File: src/rtl/temporizador_irrigacao.sv
// Irrigation countdown timer: loads a BCD MM:SS preset on a start edge, counts
// down once per prescaled second, opens the valve while running and pulses fim at 00:00.
module temporizador_irrigacao #(
    parameter int DIV_CLK = 50000000,
    parameter int W_DIV   = 26
) (
    input  logic       clk,
    input  logic       rst_n,
    input  logic       iniciar,
    input  logic       pausa,
    input  logic       cancelar,
    input  logic [3:0] dez_minutopreset,
    input  logic [3:0] unid_minutopreset,
    input  logic [3:0] dez_segundopreset,
    input  logic [3:0] unid_segundopreset,
    output logic [3:0] dez_minuto,
    output logic [3:0] unid_minuto,
    output logic [3:0] dez_segundo,
    output logic [3:0] unid_segundo,
    output logic       valvula,
    output logic       ocupado,
    output logic       fim,
    output logic       erro_preset
);

    typedef enum logic [1:0] {IDLE, RUN, PAUSE, DONE} state_t;

    localparam logic [W_DIV-1:0] PRESC_LAST = W_DIV'(DIV_CLK - 1);

    state_t           state_q, state_d;
    logic [W_DIV-1:0] presc_q, presc_d;
    logic [3:0]       dm_q, dm_d, um_q, um_d, ds_q, ds_d, us_q, us_d;
    logic             ini_prev_q;
    logic             valv_q, valv_d, ocup_q, ocup_d, fim_q, fim_d, erro_q, erro_d;

    logic             start_edge, tick, terminal, preset_valid, preset_zero;
    logic [3:0]       dm_dec, um_dec, ds_dec, us_dec;
    logic             brw_us, brw_ds, brw_um;

    assign start_edge   = iniciar & ~ini_prev_q;
    assign tick         = (state_q == RUN) && (presc_q == PRESC_LAST);
    assign terminal     = tick && ({dm_q, um_q, ds_q, us_q} == 16'h0001);
    assign preset_valid = (dez_minutopreset <= 4'd9) && (unid_minutopreset <= 4'd9) &&
                          (dez_segundopreset <= 4'd5) && (unid_segundopreset <= 4'd9);
    assign preset_zero  = ({dez_minutopreset, unid_minutopreset,
                            dez_segundopreset, unid_segundopreset} == 16'h0000);

    // One-second BCD decrement; each digit borrows from the next only when it wraps.
    always_comb begin
        brw_us = (us_q == 4'd0);
        us_dec = brw_us ? 4'd9 : us_q - 4'd1;
        brw_ds = brw_us && (ds_q == 4'd0);
        ds_dec = brw_us ? ((ds_q == 4'd0) ? 4'd5 : ds_q - 4'd1) : ds_q;
        brw_um = brw_ds && (um_q == 4'd0);
        um_dec = brw_ds ? ((um_q == 4'd0) ? 4'd9 : um_q - 4'd1) : um_q;
        dm_dec = brw_um ? dm_q - 4'd1 : dm_q;
    end

    always_comb begin
        state_d = state_q;
        presc_d = presc_q;
        dm_d    = dm_q;
        um_d    = um_q;
        ds_d    = ds_q;
        us_d    = us_q;
        fim_d   = 1'b0;
        erro_d  = 1'b0;

        if (cancelar) begin
            state_d = IDLE;
            presc_d = '0;
            dm_d    = 4'd0;
            um_d    = 4'd0;
            ds_d    = 4'd0;
            us_d    = 4'd0;
        end else begin
            case (state_q)
                RUN: begin
                    if (tick) begin
                        presc_d = '0;
                        dm_d    = dm_dec;
                        um_d    = um_dec;
                        ds_d    = ds_dec;
                        us_d    = us_dec;
                        if (terminal) begin
                            state_d = DONE;
                            fim_d   = 1'b1;
                        end else if (pausa) begin
                            state_d = PAUSE;
                        end
                    end else if (pausa) begin
                        state_d = PAUSE;
                    end else begin
                        presc_d = presc_q + W_DIV'(1);
                    end
                end
                PAUSE: begin
                    if (!pausa) state_d = RUN;
                end
                default: begin
                    // IDLE and DONE both accept a new start.
                    if (start_edge) begin
                        if (preset_valid) begin
                            dm_d    = dez_minutopreset;
                            um_d    = unid_minutopreset;
                            ds_d    = dez_segundopreset;
                            us_d    = unid_segundopreset;
                            presc_d = '0;
                            if (preset_zero) begin
                                state_d = DONE;
                                fim_d   = 1'b1;
                            end else begin
                                state_d = RUN;
                            end
                        end else begin
                            erro_d = 1'b1;
                        end
                    end
                end
            endcase
        end

        valv_d = (state_d == RUN);
        ocup_d = (state_d == RUN) || (state_d == PAUSE);
    end

    always_ff @(posedge clk or negedge rst_n) begin
        if (!rst_n) begin
            state_q    <= IDLE;
            presc_q    <= '0;
            dm_q       <= 4'd0;
            um_q       <= 4'd0;
            ds_q       <= 4'd0;
            us_q       <= 4'd0;
            ini_prev_q <= 1'b0;
            valv_q     <= 1'b0;
            ocup_q     <= 1'b0;
            fim_q      <= 1'b0;
            erro_q     <= 1'b0;
        end else begin
            state_q    <= state_d;
            presc_q    <= presc_d;
            dm_q       <= dm_d;
            um_q       <= um_d;
            ds_q       <= ds_d;
            us_q       <= us_d;
            ini_prev_q <= iniciar;
            valv_q     <= valv_d;
            ocup_q     <= ocup_d;
            fim_q      <= fim_d;
            erro_q     <= erro_d;
        end
    end

    assign dez_minuto   = dm_q;
    assign unid_minuto  = um_q;
    assign dez_segundo  = ds_q;
    assign unid_segundo = us_q;
    assign valvula      = valv_q;
    assign ocupado      = ocup_q;
    assign fim          = fim_q;
    assign erro_preset  = erro_q;

endmodule

File: config.mk
export PLATFORM = ihp-sg13g2
export DESIGN_NAME = temporizador_irrigacao
export DESIGN_NICKNAME = d
export VERILOG_FILES = /design/src/rtl/temporizador_irrigacao.sv
export SDC_FILE = /design/constraint.sdc
export NUM_CORES = 1
export LEC_CHECK = 0
export BUFFER_PORTS_ARGS = -buffer_cell sg13g2_buf_2
export CAP_MARGIN = 20
export CORE_MARGIN = 24
export CORE_UTILIZATION = 63
export DETAILED_ROUTE_END_ITERATION = 12
export PLACE_DENSITY = 0.87
export SLEW_MARGIN = 15
export SYNTH_ARGS = -nofsm -noshare
export SYNTH_HDL_FRONTEND = slang
export SYNTH_SLANG_ARGS = --single-unit
File: constraint.sdc
create_clock -name clk -period 4 [get_ports clk]
set_input_delay 0.4 -clock clk [delete_from_list [all_inputs] [get_ports clk]]
set_output_delay 0.4 -clock clk [all_outputs]
set_load 0.02 [all_outputs]
After elaboration in Yosys (flattened, before gate mapping):

Cells that the tools add are included.

* bits in registers: 49
* bits in latches: 0
* memory bits (writable): 0
* ROM bits: 0
* bits of input ports: 21
* output and inout bits: 20
* word-level logic and storage cells: 106
* memories kept: 0

* $add $sub $neg: 5
* $mul: 0
* div/mod/pow operators: 0
* magnitude comparators: 4
* eq/ne operators: 12
* shift-type cells: 0
* mux-type cells: 52
* bitwise operators: 2
* reductions and logical operators: 20

Operator list (count)
* $mux W26: 5
* $mux W4: 22
* $pmux W26 S2: 1
* $pmux W4 S2: 4
* $add A26 B1 Y26 const B: 1
* $eq A26 B26 Y1 const B: 1
* $eq A16 B1 Y1 const B: 1
* $logic_not A16 Y1: 1
* $mux W2: 8
* $sub A4 B1 Y4 const B: 4
* $reduce_and A5 Y1: 3
* $le A4 B4 Y1 const B: 3
* $logic_not A4 Y1: 3
* $ne A3 B3 Y1 const B: 4
* $mux W1: 10
* $reduce_and A4 Y1: 2
* $logic_and A1 B1 Y1: 7
* $reduce_bool A3 Y1: 2
* $eq A2 B1 Y1 const B: 2
* $eq A2 B2 Y1 const B: 2
* $le A4 B3 Y1 const B: 1
* $ne A4 B4 Y1 const B: 1
* $pmux W2 S2: 1
* $ne A2 B2 Y1 const B: 1
* 5 further kinds: 5

Longest topological paths before layout:

* word-level depth: 10
* depth in mapped cells: 10
* gate-level depth less buffers: 6

Worst setup path before layout:

Ideal clock, no wire load.

* path kind: input to register
* start point: input port dez_minutopreset[2]
* end point: register presc_q[5]
* setup time: 118 ps
* arrival time: 1427 ps
* data required time: 3882 ps
* path slack: 2456 ps
* stages: 10
* cells stage by stage: o21ai_1 and4_1 buf_1 o21ai_1 buf_1 a22oi_1 buf_2 buf_8 nand3_1 mux2_1

* longest elaborated chain between the ends: 6

Ends and longest elaborated chain
* start: declaration: line 12 `input logic [3:0] dez_minutopreset,`
* $le A4 B4 Y1: line 43 `assign preset_valid = (dez_minutopreset <= 4'd9) && (unid_minutopreset <= 4'd9) &&`
* $logic_and A1 B1 Y1 (2 in series): line 43
* $logic_and A1 B1 Y1: line 44 `(dez_segundopreset <= 4'd5) && (unid_segundopreset <= 4'd9);`
* $reduce_bool A3 Y1 (no source line)
* $reduce_and A4 Y1 (no source line)
* end signal: assignment: line 142 `presc_q <= presc_d;`
* end: declaration: line 31 `logic [W_DIV-1:0] presc_q, presc_d;`

No other way between the ends.
A chain may end at the register's enable or synchronous reset.

Final worst setup path:

* start point: register state_q[0]
* end point: register presc_q[7]

* longest elaborated chain between the ends: 5

Ends and longest elaborated chain
* start: declaration: line 30 `state_t state_q, state_d;`
* start signal: assignment: line 141 `state_q <= state_d;`
* $eq A2 B1 Y1: line 41, 77
* $logic_and A1 B1 Y1: line 41 `assign tick = (state_q == RUN) && (presc_q == PRESC_LAST);`
* $mux W26: line 79 `if (tick) begin`
* $pmux W26 S2: line 77 `case (state_q)`
* $mux W26: line 69 `if (cancelar) begin`

Parallel ways exist; a longest one is shown, timed or not.

==> impl_metrics.env <==
export IMPL_filler_cells_inserted=421
export IMPL_cts_tree="done"
export IMPL_n_antenna_cell=0
export IMPL_worst_setup_hold_path_clk_slew_ps=50
export IMPL_power_leakage_nw=172
export IMPL_max_slew_margin=0.801
export IMPL_synth_simple_gate_area_share=0.315
export IMPL_starting_density_of_the_core=0.661
export IMPL_chipHeight_microns=143
export IMPL_critical_path_n_buffers_inverters=3
export IMPL_synth_xor_area_share=0.00768
export IMPL_hold_violations=0
export IMPL_period_utilisation_layout=0.469
export IMPL_detailed_place_hpwl_microns=8930
export IMPL_timing_setup_tns_ps=0
export IMPL_synth_compound_area_share=0.181
export IMPL_placementRows=24
export IMPL_floorplan_die_width_microns=143
export IMPL_netlist_top_cell_by_area="sg13g2_dfrbpq_1"
export IMPL_netlist_area_sq_um=5670
export IMPL_ctsLongestPathBuffers=2
export IMPL_cts_repair_timing_setup_buffer_count=0
export IMPL_globalplace_congestion=0.524
export IMPL_ctsHoldBuffers=0
export IMPL_result_of_the_run="finished clean"
export IMPL_synth_largest_type_area_fraction=0.423
export IMPL_yosys_top_cells_area="sg13g2_dfrbpq_1, sg13g2_o21ai_1, sg13g2_a21o_1"
export IMPL_clockRootBuffer="sg13g2_buf_4"
export IMPL_detail_route_iter0_violations=301
export IMPL_worst_path_dominant_cell_family="simple AND/OR/NAND/NOR gates"
export IMPL_fanout_violations=0
export IMPL_grt_antenna_before_repair=0
export IMPL_grt_first_pass_wirelength_microns=18400
export IMPL_drt_pass1_iter_count=4
export IMPL_tapcell_inserted=0
export IMPL_worst_endpoint_arrival_ps=1990
export IMPL_remaining_global_route_overflow=0
export IMPL_numClockSinks=49
export IMPL_timing_critical_path_cells="nand2b_1 -> nor4_2 -> nand4_1 -> a22oi_1 -> buf_1 -> buf_1 -> buf_1 -> nand2_1 -> mux2_1"
export IMPL_synth_seq_area_share=0.423
export IMPL_core_area_sq_um=8580
export IMPL_ant_nets=0
export IMPL_dr_total_vias=3105
export IMPL_yosys_cell_types_count=31
export IMPL_vias_per_cell=6.90
export IMPL_die_area_sq_um=20400
export IMPL_max_cap_check_violation_count=0
export IMPL_clock_fmax_mhz=533
export IMPL_grt_setup_unrepaired="false"
export IMPL_drc=0
export IMPL_finalInstanceArea_sq_um=6230
export IMPL_total_grt_usage=0.0788
export IMPL_detailed_place_area_sq_um=6060
export IMPL_power_ir_vdd_worst_v=0.00190
export IMPL_grt_pass1_vias=2979
export IMPL_drv_slew=0
export IMPL_synthesis_nets=407
export IMPL_total_wirelength_of_the_detailed_routed_design_microns=11400
export IMPL_crit_top_cell="sg13g2_buf_1"
export IMPL_timing_final_crit_period_ps=1880
export IMPL_yosys_register_bits=49
export IMPL_final_setup_skew_ps=7.12
export IMPL_maximum_fanout_encountered_on_the_critical_timing_path=7
export IMPL_final_nets=466
export IMPL_critical_path_max_stage_delay_ps=260
export IMPL_cts_resized=0
export IMPL_holdCritPathClass="input port to flop"
export IMPL_end_kind="flop"
export IMPL_grt_start_max_net_pins=9
export IMPL_worstPathRequired_ps=4120
export IMPL_cts_inserted_buffers=9
export IMPL_layout_area_overhead_vs_synth_pct=9.82
export IMPL_port_buffer_count=40
export IMPL_clock_latency_ps=240
export IMPL_synth_flop_cell="sg13g2_dfrbpq_1"
export IMPL_pwr_density_cell_nw_per_um2=162
export IMPL_tightest_slew_ps=499
export IMPL_h_tree_depth=3
export IMPL_synth_warn=1
export IMPL_cpMaxStageDelayCell="sg13g2_dfrbpq_1"
export IMPL_startpoint_type="flop"
export IMPL_critPathKind="flop to flop"
export IMPL_combinational_family_with_the_most_area_after_synthesis="simple AND/OR/NAND/NOR gates"
export IMPL_synthesis_instances=386
export IMPL_drive_gt1_frac=0.118
export IMPL_drt_wirelength_per_cell_microns=25.3
export IMPL_synth_mux_area_frac=0.0224
export IMPL_setup_viol=0
export IMPL_design_portCount=41
export IMPL_syn_mean_instance_area_sq_um=14.7
worst reg2reg max path, delay by kind of cell, from the launching register on:
family                 cells  stage delay [ps]
and+or+nand+nor            4              680
buffers and inverters      3              470
muxes                      1              140
DFF                        1              260
AOI/OAI and AO/OA          1              220
metrics by stage:
step	hold WS, ps	cells	total power [W]	util	setup WS, ps
after global placement	272	434	0.000816	0.706	2120
after detailed placement	278	434	0.000818	0.706	2070
after floorplan	297	386	0.000773	-	2460
after global routing	213	450	0.00105	0.726	1990
final	258	450	0.00101	0.726	2120
after CTS	240	450	0.00102	0.726	2140
Yosys cell counts (6+ instances only):
cell / count
sg13g2_mux2_1: 7
sg13g2_a22oi_1: 7
sg13g2_and2_1: 18
sg13g2_a21oi_1: 28
sg13g2_nor3_1: 18
sg13g2_nor4_1: 10
sg13g2_o21ai_1: 35
sg13g2_nor2_1: 29
sg13g2_buf_1: 10
sg13g2_inv_1: 24
sg13g2_nand4_1: 15
sg13g2_and3_1: 8
sg13g2_a21o_1: 24
sg13g2_and4_1: 10
sg13g2_nor2b_1: 8
sg13g2_dfrbpq_1: 49
sg13g2_or4_1: 6
sg13g2_nand3_1: 17
sg13g2_nand2_1: 30
sg13g2_nand2b_1: 8
cell families after synthesis:
group	Yosys count
and+or+nand+nor	187
AOI/OAI and AO/OA	99
DFF	49
buffers and inverters	41
muxes	7
xor gates and xnor gates	3
state kept, by name (all words and copies together) (netlist names):
register / flops
fim: 1
ocupado: 1
unid_minuto: 4
dez_minuto: 4
unid_segundo: 4
dez_segundo: 4
valvula: 1
erro_preset: 1
ini_prev_q: 1
presc_q: 26
state_q: 2
final cells by class:
| cell class | count | area (sq um) | share of cell area |
|---|---|---|---|
| clock buffers | 9 | 131 | 0.0210 |
| clock inverters | 7 | 38.1 | 0.00612 |
| inverters | 24 | 131 | 0.0210 |
| multi-input cells | 296 | 2980 | 0.479 |
| flip-flops and latches | 49 | 2400 | 0.385 |
| repair buffers | 65 | 544 | 0.0874 |
cell usage in the layout, fill, tap and decap left out, drive strengths merged, types with 6 or more instances in the layout:
cell type  synthesis  routed
nor4              12      12
nor3              18      18
nor2b              9       9
a22oi              7       7
buf               17      74
and3               8       8
a21oi             28      28
inv               24      31
nand2             31      31
and4              10      10
nand3             17      17
mux2               7       7
and2              18      18
nand4             15      15
nand2b             8       8
a21o              24      24
o21ai             35      35
dfrbpq            49      49
nor2              29      29
or4                6       6
worst paths after layout:
kind	from	endpoint	slack, ps	cells past startpoint
min	iniciar	ini_prev_q$_DFF_PN0_	260	1
min reg2reg	dez_segundo[3]$_DFFE_PN0P_	dez_segundo[3]$_DFFE_PN0P_	290	2
max reg2reg	state_q[0]$_DFF_PN0_	presc_q[7]$_DFFE_PN0P_	2120	9
min in group asynchronous	rst_n	presc_q[12]$_DFFE_PN0P_	370	1
max	state_q[0]$_DFF_PN0_	presc_q[7]$_DFFE_PN0P_	2120	9
max in group asynchronous	rst_n	fim$_DFF_PN0_	2640	5
routing by layer:
metal | routed length (microns) | vias up | global-route usage
Metal2 | 5710 | 1392 | 0.206
Metal1 | - | 1555 | -
Metal4 | 752 | 8 | 0.00138
Metal5 | 78 | - | 0
Metal3 | 4850 | 150 | 0.119
power by group:
group | internal [W] | switching (W)
Combinational | 0.0000422 | 0.0000728
Sequential | 0.000682 | 0.0000132
Clock | 0.0000882 | 0.000112
Total | 0.000812 | 0.000198
No activity file was read; power rests on OpenSTA's default activity.
